<file path="src/rtl/pipe_latch_chain.sv">
// pipe_latch_chain
//   A chain of STAGES registered slots, each W bits wide with its own valid
//   bit, placed between a producer and a consumer pipeline stage. Words move
//   toward the output one slot per clock. A valid slot advances whenever its
//   successor is empty or emptying on the same edge, so bubbles collapse
//   while the consumer is stalled. Each slot can be flushed on its own, a
//   global stall freezes all movement, and the number of valid slots is
//   reported.
//
// Parameters
//   W       payload width in bits (>= 1)
//   STAGES  number of slots (>= 1); slot 0 is the input side and slot
//           STAGES-1 drives the outputs
//   CW      occupancy width; 2**CW must be greater than STAGES
//
// Ports
//   clk         rising-edge clock
//   rst         synchronous active-high reset; clears all valid and data
//   in_valid    producer presents in_data
//   in_ready    chain accepts in_data this cycle
//   in_data     payload from producer
//   out_valid   last slot holds valid data and no stall is active
//   out_ready   consumer accepts out_data this cycle
//   out_data    payload of the last slot
//   stall       global freeze; no slot moves and no transfer happens
//   flush       bit i clears the valid bit of slot i at this edge
//   slot_valid  valid bit of each slot
//   occupancy   number of valid slots
module pipe_latch_chain #(
  parameter int W      = 32,
  parameter int STAGES = 4,
  parameter int CW     = 3
) (
  input  logic              clk,
  input  logic              rst,
  input  logic              in_valid,
  output logic              in_ready,
  input  logic [W-1:0]      in_data,
  output logic              out_valid,
  input  logic              out_ready,
  output logic [W-1:0]      out_data,
  input  logic              stall,
  input  logic [STAGES-1:0] flush,
  output logic [STAGES-1:0] slot_valid,
  output logic [CW-1:0]     occupancy
);

  logic [STAGES-1:0] v;
  logic [W-1:0]      d [STAGES];
  logic [STAGES-1:0] mv;
  logic              accept;

  function automatic logic [CW-1:0] popcount(input logic [STAGES-1:0] x);
    logic [CW-1:0] c;
    c = '0;
    for (int i = 0; i < STAGES; i++) begin
      c = c + CW'(x[i]);
    end
    return c;
  endfunction

  // Movement resolves from the output end backward: a slot may advance only
  // when its successor is empty or is itself advancing on this edge.
  always_comb begin
    mv = '0;
    if (!stall) begin
      mv[STAGES-1] = v[STAGES-1] & out_ready;
      for (int i = STAGES - 2; i >= 0; i--) begin
        mv[i] = v[i] & (!v[i+1] | mv[i+1]);
      end
    end
  end

  assign in_ready   = !stall & (!v[0] | mv[0]);
  assign accept     = in_valid & in_ready;
  assign out_valid  = v[STAGES-1] & !stall;
  assign out_data   = d[STAGES-1];
  assign slot_valid = v;
  assign occupancy  = popcount(v);

  // Slot registers. The flush is applied last so that it kills whatever the
  // slot holds after this edge, including a word that just moved in. A word
  // moving out of a flushed slot still reaches its destination.
  always_ff @(posedge clk) begin
    if (rst) begin
      v <= '0;
      for (int i = 0; i < STAGES; i++) begin
        d[i] <= '0;
      end
    end else begin
      if (accept) begin
        d[0] <= in_data;
        v[0] <= 1'b1;
      end else if (mv[0]) begin
        v[0] <= 1'b0;
      end
      for (int i = 1; i < STAGES; i++) begin
        if (mv[i-1]) begin
          d[i] <= d[i-1];
          v[i] <= 1'b1;
        end else if (mv[i]) begin
          v[i] <= 1'b0;
        end
      end
      for (int i = 0; i < STAGES; i++) begin
        if (flush[i]) begin
          v[i] <= 1'b0;
        end
      end
    end
  end

endmodule
</file>
<file path="config.mk">
export PLATFORM = asap7
export DESIGN_NAME = pipe_latch_chain
export DESIGN_NICKNAME = d
export VERILOG_FILES = /design/src/rtl/pipe_latch_chain.sv
export SDC_FILE = /design/constraint.sdc
export NUM_CORES = 1
export LEC_CHECK = 0
export BUFFER_PORTS_ARGS = -buffer_cell BUFx2_ASAP7_75t_R
export CAP_MARGIN = 20
export CORE_MARGIN = 0.75
export CORE_UTILIZATION = 30
export CORNER = BC
export DETAILED_ROUTE_END_ITERATION = 10
export GPL_TIMING_DRIVEN = 0
export PLACE_DENSITY_LB_ADDON = 0.08
export SETUP_SLACK_MARGIN = 2.0
export SLEW_MARGIN = 0
export SYNTH_ARGS = -nofsm -noshare
export SYNTH_HDL_FRONTEND = slang
export SYNTH_SLANG_ARGS = --single-unit
export TNS_END_PERCENT = 50
</file>
<file path="constraint.sdc">
# times in ps, capacitances in fF
create_clock -name clk -period 349 [get_ports clk]
set_clock_uncertainty 20 [all_clocks]
set_input_delay 17.45 -clock clk [delete_from_list [all_inputs] [get_ports clk]]
set_output_delay 17.45 -clock clk [all_outputs]
set_load 0.5 [all_outputs]
</file>
==> impl_metrics.ini, run 1 <==
[finish]
final_util = 0.417
final_nets = 835
diodes = 0
layout-drive-gt1-share = 0.484
fillers = 1289
areaGrowthSynthToFinish_pct = 36.9

[sta]
post-route-min-period_ps = 287
final-hold-violation-count = 0
worstMarginPinSlew_ps = 58.6
finalWorstSetupSlack_ps = 62.3
timing.setup.tns_ps = 0
rsz0062_at_grt = no
maxSlewViolCount = 0
slew_headroom = 0.817
fmax_mhz = 3490
setup_viol = 0
timing.final.crit_share = 0.822

[clock_network]
cts.sinks = 132
numCtsBuffers = 17
clockBufferDepth = 2
clk_latency_ps = 63
post_cts_resized = 0
htreeDepth = 4
cts_setup_buffers = 0
cts_hold_buf = 150
root_buffer = BUFx4
clk_pin_slew_worst_paths_ps = 12
cts_tree = done

[die]
initial_core_util = 0.305
die_w_um = 17.7
rows = 59
core_um2 = 257
dieArea_um2 = 312
io_pins = 82
die_h_um = 17.7

[yosys]
yosysSeqAreaShare = 0.491
synth_top_area_share = 0.491
yosysUniqueCellTypes = 25
avgSynthCellArea_um2 = 0.154
synth_top_area_cell = DFFHQNx1
synthTopCellsByCount = DFFHQNx1 (132), BUFx2 (73), INVx1 (69)
syn_area_um2 = 78.4
ys.flop_type = DFFHQNx1
yosys_warnings = 1
synthCells = 509
ys_ff_latch = 132
synthTopCellsByArea = DFFHQNx1 (49%), AOI211x1 (15%), OAI22x1 (12%)
synth.most_common_cell = DFFHQNx1
async_reset_ff_frac = 0
syn-num-nets = 551

[routing]
drtPass1Iterations = 2
totalWireLength_um = 1630
wl_per_cell_um = 1.76
first_iter_violations = 86
vias = 5526
post-route-drc-count = 0
antenna_left = 0
viasPerCell = 5.98

[status]
status = finished, final reports clean

[global_routing]
grt_usage = 0.0647
grt_pass1_wl_um = 2550
overflow = 0
grt_max_degree = 17
grt_pass1_vias = 5238

[setup_path]
crit_arrival_ps = 249
worst_ep_required_time_ps = 312
crit_path_end_kind = output pin
cp-start-kind = flip-flop
crit_type = reg -> out
crit_fanout = 5

[placed_design]
io_buffers = 78
routabilityCongestion = 0.536
dp_hpwl_um = 1150
dp_slack_ps = 130

[min_path]
hold_class = in -> reg

[pwr]
ir_drop_mv = 3.67
powerDensity_nw_per_um2 = 13100
power_leakage_nw = 60.5

[run]
maxCapViolCount = 0
routing by layer:
layer | GRT usage | vias up | wire length, um
M1 | - | 2327 | -
M2 | 0.156 | 2974 | 744
M3 | 0.122 | 174 | 764
M4 | 0.0190 | 51 | 71
M5 | 0.0197 | 0 | 49
M6 | 0 | 0 | 0
M7 | 0 | - | 0
logic make-up (layout without fill, tap and decap cells):
logic type,count (synthesis),in the layout,share of synthesized area
buffers and inverters,152,449,0.122
AO/OA/AOI/OAI,138,138,0.276
flip-flops,132,132,0.491
AND/OR/NAND/NOR,84,84,0.104
XOR/XNOR,2,2,0.00409
adder cells (fa/ha/maj),1,1,0.00260
sequential cells by signal, summed over array words and instances, names as in the netlist:
register / count
slot_valid: 4
d: 128
metrics by stage:
step           area [um2]  hold WS [ps]  cells  power (mW)
6_report              107         0.148    924        1.40
5_1_grt               107         0.275    924        1.43
4_1_cts               105         -31.5    887        1.40
3_5_place_dp         87.5          5.40    705       0.687
3_3_place_gp         87.5          5.52    705       0.687
2_1_floorplan        78.4         -7.29    509       0.667
critical path: stages (launching register included):
cell and delay, ps:
DFFHQNx1 48, INVx1 25, FAx1 56, NOR2x1 18, XNOR2x2 27, BUFx2 13
where the power goes:
part	switching [mW]	internal [mW]
Clock	0.262	0.427
Combinational	0.0535	0.0615
Sequential	0.0104	0.588
Total	0.326	1.08
layout by cell type (no fill, tap or decap):
| master | n |
|---|---|
| OR4x1 | 3 |
| OA21x2 | 5 |
| OR2x2 | 1 |
| FAx1 | 1 |
| BUFx2 | 339 |
| INVx6 | 3 |
| NAND2x1 | 1 |
| DFFHQNx1 | 132 |
| CKINVDCx5p33 | 1 |
| BUFx24 | 3 |
| NOR2x1 | 9 |
| OR5x1 | 1 |
| AND2x2 | 1 |
| XOR2x2 | 1 |
| XNOR2x2 | 1 |
| BUFx4f | 1 |
| AO21x1 | 3 |
| AOI21x1 | 1 |
| INVx5 | 2 |
| BUFx3 | 3 |
| BUFx10 | 16 |
| BUFx6f | 6 |
| BUFx12 | 1 |
| INVx3 | 4 |
| AOI211x1 | 65 |
| NAND3x2 | 1 |
| AND3x1 | 33 |
| OR3x1 | 1 |
| INVx1 | 69 |
| NOR3x1 | 1 |
| OAI22x1 | 64 |
| BUFx4 | 1 |
| AND4x1 | 32 |
layout make-up:
cell class,count,area [um2],share of cell area
tap,118,3.44,0.0321
inverter,69,3.02,0.0281
sequential,132,38.5,0.359
multi-input combinational,225,30.3,0.282
timing repair buffer,265,19.3,0.180
buffer,83,6.58,0.0613
clock buffer,22,4.99,0.0465
clock inverter,10,1.17,0.0109
final timing paths:
path	start	to	slack (ps)	depth (start not counted)
max	slot_valid[1]$_SDFFE_PP0P_	occupancy[1]	62	5
max reg2reg	slot_valid[3]$_SDFFE_PP0P_	d[0][16]$_SDFFCE_PN0P_	124	8
min reg2reg	d[0][44]$_SDFFCE_PN0P_	d[0][76]$_SDFFCE_PN0P_	14	1
min	in_valid	d[0][0]$_SDFFCE_PN0P_	0.1	5
Note: power is estimated with default switching activity, not from simulation.
==> run 2: changes to the inputs <==
==> constraint.sdc (replaced) <==
# times in ps, capacitances in fF
create_clock -name clk -period 260 [get_ports clk]
set_clock_uncertainty 20 [all_clocks]
set_input_delay 13 -clock clk [delete_from_list [all_inputs] [get_ports clk]]
set_output_delay 13 -clock clk [all_outputs]
set_load 0.5 [all_outputs]
==> impl_metrics.ini, run 2 (synthesis results as in run 1) <==
[status]
status = finished, final reports clean

[routing]
dr_wl_m3_um = 774
totalWireLength_um = 1650
post-route-drc-count = 0
drtPass1Iterations = 2
viasPerCell = 5.94
drt-m2-wl_um = 749
first_iter_violations = 87
antenna_left = 0
vias = 5588
wl_m4_um = 73
wl_per_cell_um = 1.75

[finish]
layout-drive-gt1-share = 0.499
regArea_um2 = 38.5
final_nets = 852
fin_cells = 941
diodes = 0
areaGrowthSynthToFinish_pct = 38.9
final_common_cell = BUFx2
largest_register_ffs = 128
final_area_um2 = 109
final_util = 0.423
fillers = 1292
final_cell_mix = BUFx2 (349), DFFHQNx1 (132), INVx1 (66)
regMostFlops = d
multi_input_area_um2 = 30.3

[clock_network]
clk_pin_slew_worst_paths_ps = 12
cts_tree = done
clockBufferDepth = 2
numCtsBuffers = 17
cts.sinks = 132
clk_latency_ps = 62
root_buffer = BUFx4
htreeDepth = 4

[die]
rows = 59
die_w_um = 17.7
core_um2 = 257
dieArea_um2 = 312
die_h_um = 17.7
initial_core_util = 0.305
io_pins = 82

[run]
maxCapViolCount = 0

[sta]
timing.final.crit_share = 0.965
maxSlewViolCount = 0
fmax_mhz = 3990
timing.setup.tns_ps = 0
rsz0062_at_grt = yes
worstMarginPinSlew_ps = 57.8
final-hold-violation-count = 0
slew_headroom = 0.819
post-route-min-period_ps = 251
setup_viol = 0

[pwr]
seqPwrFrac = 0.425
swShare = 0.232
combPwrFrac = 0.084
p_sw_uw = 439
p_int_mw = 1.45
clkPwrFrac = 0.490
power_leakage_nw = 62.4
powerDensity_nw_per_um2 = 17300
power_mw = 1.89
ir_drop_mv = 4.94

[placed_design]
dp_cells = 705
placed_area_um2 = 87.5
dp_hpwl_um = 1150
io_buffers = 78
routabilityCongestion = 0.536

[setup_path]
crit_arrival_ps = 218
worst_ep_required_time_ps = 227
crit_path_end_kind = output pin
crit_type = reg -> out
cp-start-kind = flip-flop
crit_fanout = 4

[global_routing]
grt_pass1_vias = 5272
grt_pass1_wl_um = 2560
overflow = 0
grt_max_degree = 17
grt_usage = 0.0650

[min_path]
hold_class = in -> reg
## run 2: changes by cell type in the layout (fill, tap and decap cells not counted)
cell,change
INVx1,-3
BUFx6f,+2
NOR2x2,+1
INVx4,+1
NOR2x1,-1
BUFx3,+6
BUFx2,+10
INVx2,+2
BUFx4f,-1
## run 2: what timing repair did
action	in CTS	in global routing
setup buffers	5	2
gates resized for setup	1	9
hold buffers	150	48
hold endpoints to repair	52	52
setup endpoints to repair	4	2
pin swaps	1	2
## run 2: worst max-delay path: stages, from the launching register on
cell and delay (ps):
DFFHQNx1 39, BUFx6f 15, INVx4 5, FAx1 30, BUFx3 19, NOR2x2 8
XNOR2x2 25, BUFx2 13
## run 2: final cells by class
class	count	area share
clock buffers	22	0.0458
clock inverters	10	0.0107
flip-flops and latches	132	0.354
repair buffers	283	0.190
well taps	118	0.0316
inverters	69	0.0284
plain buffers	82	0.0605
multi-input cells	225	0.279
## run 2: layer usage
layer  up-vias  share of wire  GRT usage
M7           -              0          0
M6           0              0          0
M5           0          0.029     0.0197
M4          51          0.044     0.0190
M3         172           0.47      0.123
M2        3004           0.46      0.156
M1        2361              -          -
## run 2: worst paths after layout
| check | start | to | slack (ps) | cells past startpoint |
|---|---|---|---|---|
| hold reg to reg | d[0][44]$_SDFFCE_PN0P_ | d[0][76]$_SDFFCE_PN0P_ | 14 | 1 |
| setup / recovery | slot_valid[3]$_SDFFE_PP0P_ | occupancy[1] | 9 | 7 |
| hold / removal | stall | d[0][96]$_SDFFCE_PN0P_ | 0.08 | 6 |
| setup reg to reg | slot_valid[3]$_SDFFE_PP0P_ | d[0][13]$_SDFFCE_PN0P_ | 20 | 9 |
## run 2: power groups by stage
| stage | registers [mW] | clock network (mW) | logic (mW) |
|---|---|---|---|
| floorplan | 0.824 | 0 | 0.0722 |
| global placement | 0.826 | 0 | 0.0957 |
| detailed placement | 0.826 | 0 | 0.0964 |
| CTS | 0.803 | 0.934 | 0.144 |
| global route | 0.803 | 0.958 | 0.167 |
| finish | 0.803 | 0.926 | 0.159 |
## run 2: through the flow
stage / worst slack, ps / hold slack, ps
final: 9.12 / 0.0810
after global placement: 48.4 / 1.07
after detailed placement: 45.1 / 0.949
after global routing: 1.36 / 2.67
after CTS: 0.552 / -35.9
after floorplan: 67.9 / -11.7
==> run 3: changes to the inputs <==
--- a/config.mk
+++ b/config.mk
@@ -7,13 +7,13 @@
 export LEC_CHECK = 0
 export BUFFER_PORTS_ARGS = -buffer_cell BUFx2_ASAP7_75t_R
 export CAP_MARGIN = 20
-export CORE_MARGIN = 0.75
+export CORE_MARGIN = 1.5
 export CORE_UTILIZATION = 30
 export CORNER = BC
 export DETAILED_ROUTE_END_ITERATION = 10
 export GPL_TIMING_DRIVEN = 0
 export PLACE_DENSITY_LB_ADDON = 0.08
-export SETUP_SLACK_MARGIN = 2.0
+export SETUP_SLACK_MARGIN = 10.0
 export SLEW_MARGIN = 0
 export SYNTH_ARGS = -nofsm -noshare
 export SYNTH_HDL_FRONTEND = slang
==> impl_metrics.ini, run 3 (synthesis results as in run 1) <==
[finish]
diodes = 0
final_util = 0.423
fillers = 1283
final_cell_mix = BUFx2 (343), DFFHQNx1 (131), INVx1 (66)
final_common_cell = BUFx2
layout-drive-gt1-share = 0.498
regMostFlops = d
final_area_um2 = 109
areaGrowthSynthToFinish_pct = 38.7
final_nets = 848
fin_cells = 937
largest_register_ffs = 128

[placed_design]
dp_cells = 705
placed_area_um2 = 87.5
dp_hpwl_um = 1200
io_buffers = 78
routabilityCongestion = 0.524
dp_slack_ps = 40.5

[clock_network]
root_buffer = BUFx4
htreeDepth = 4
clk_pin_slew_worst_paths_ps = 12
clockBufferDepth = 2
clk_latency_ps = 62
cts_tree = done
cts.sinks = 132
numCtsBuffers = 17

[min_path]
hold_class = in -> reg
holdCritStartpoint = rst

[die]
core_um2 = 257
die_w_um = 19.2
die_h_um = 19.2
io_pins = 82
rows = 59
initial_core_util = 0.305
dieArea_um2 = 367

[sta]
worst_hold_slack_ps = 0.137
setup_viol = 0
timing.final.crit_share = 0.966
slew_headroom = 0.813
final-hold-violation-count = 0
fmax_mhz = 3980
post-route-min-period_ps = 251
rsz0062_at_grt = yes
maxSlewViolCount = 0
worstMarginPinSlew_ps = 59.7
finalWorstSetupSlack_ps = 8.73

[setup_path]
crit_fanout = 3
r2r-start = slot_valid[1]$_SDFFE_PP0P_
crit_type = reg -> out
crit_start = slot_valid[0]$_SDFFE_PP0P_
worst_ep_required_time_ps = 227
rr_endpoint = d[0][14]$_SDFFCE_PN0P_
crit_end = occupancy[1]
cp-start-kind = flip-flop
r2r_setup_slack_ps = 28
crit_arrival_ps = 218
crit_path_end_kind = output pin
r2r_cells = 8

[pwr]
p_sw_uw = 419
combPwrFrac = 0.082
seqPwrFrac = 0.417
p_int_mw = 1.51
ir_drop_mv = 6.10
swShare = 0.218
clkPwrFrac = 0.502
power_leakage_nw = 62.4
powerDensity_nw_per_um2 = 17700

[routing]
antenna_left = 0
totalWireLength_um = 1680
vias = 5548
wl_per_cell_um = 1.80
first_iter_violations = 70
drtPass1Iterations = 2
post-route-drc-count = 0
viasPerCell = 5.92

[global_routing]
grt_usage = 0.0554
grt_max_degree = 17
overflow = 0
grt_pass1_vias = 5124
grt_pass1_wl_um = 2610

[run]
maxCapViolCount = 0

[status]
status = finished, final reports clean
-- run 3: timing repair --
action | in CTS | in global routing
gates resized for setup | 6 | 7
pin swaps | 1 | 3
endpoints found under the hold margin | 52 | 52
setup endpoints to repair | 4 | 4
setup buffers | 4 | 2
hold buffers | 149 | 46
cloned | 0 | 0
-- run 3: power groups by stage --
| stage | clock, mW | combinational, mW | sequential (mW) |
|---|---|---|---|
| after floorplan | 0 | 0.0722 | 0.824 |
| after detailed placement | 0 | 0.0964 | 0.826 |
| final | 0.967 | 0.158 | 0.803 |
| after CTS | 0.976 | 0.144 | 0.804 |
| after global placement | 0 | 0.0956 | 0.826 |
| after global routing | 0.999 | 0.166 | 0.804 |
-- run 3: worst min-delay path by stage --
stage / end / slack (ps) / cells after the start
after floorplan: slot_valid[0]$_SDFFE_PP0P_ / -12 / 1
after global placement: slot_valid[0]$_SDFFE_PP0P_ / 1 / 2
after detailed placement: slot_valid[0]$_SDFFE_PP0P_ / 0.9 / 2
after CTS: slot_valid[0]$_SDFFE_PP0P_ / -42 / 4
after global routing: d[0][39]$_SDFFCE_PN0P_ / 0.9 / 5
final: d[0][39]$_SDFFCE_PN0P_ / 0.1 / 5
-- run 3: layer usage --
layer / share of wire / wire length, um / up-vias / GRT usage
M7: 0 / 0 / - / 0
M6: 0 / 0 / 0 / 0
M4: 0.051 / 86 / 51 / 0.0184
M1: - / - / 2353 / -
M5: 0.031 / 53 / 0 / 0.0168
M2: 0.46 / 771 / 2961 / 0.134
M3: 0.46 / 772 / 183 / 0.102
-- run 3: critical path: stages, from the launching register on --
cell	delay [ps]
DFFHQNx1	46
INVx2	12
FAx1	32
BUFx3	19
NOR2x2	8
XNOR2x2	26
BUFx3	12
-- run 3: final cells by class --
| class | instances | area (um2) | share of cell area |
|---|---|---|---|
| tap | 118 | 3.44 | 0.0317 |
| timing repair buffer | 279 | 20.5 | 0.188 |
| buffer | 82 | 6.59 | 0.0606 |
| sequential | 132 | 38.5 | 0.354 |
| clock inverter | 6 | 0.525 | 0.00483 |
| inverter | 69 | 3.09 | 0.0284 |
| clock buffer | 26 | 5.73 | 0.0527 |
| multi-input combinational | 225 | 30.3 | 0.279 |
-- run 3: metrics by stage --
step | total power [mW] | setup TNS [ps]
after global routing | 1.97 | -0.491
after detailed placement | 0.923 | 0
after floorplan | 0.896 | 0
after CTS | 1.92 | 0
final | 1.93 | 0
after global placement | 0.922 | 0
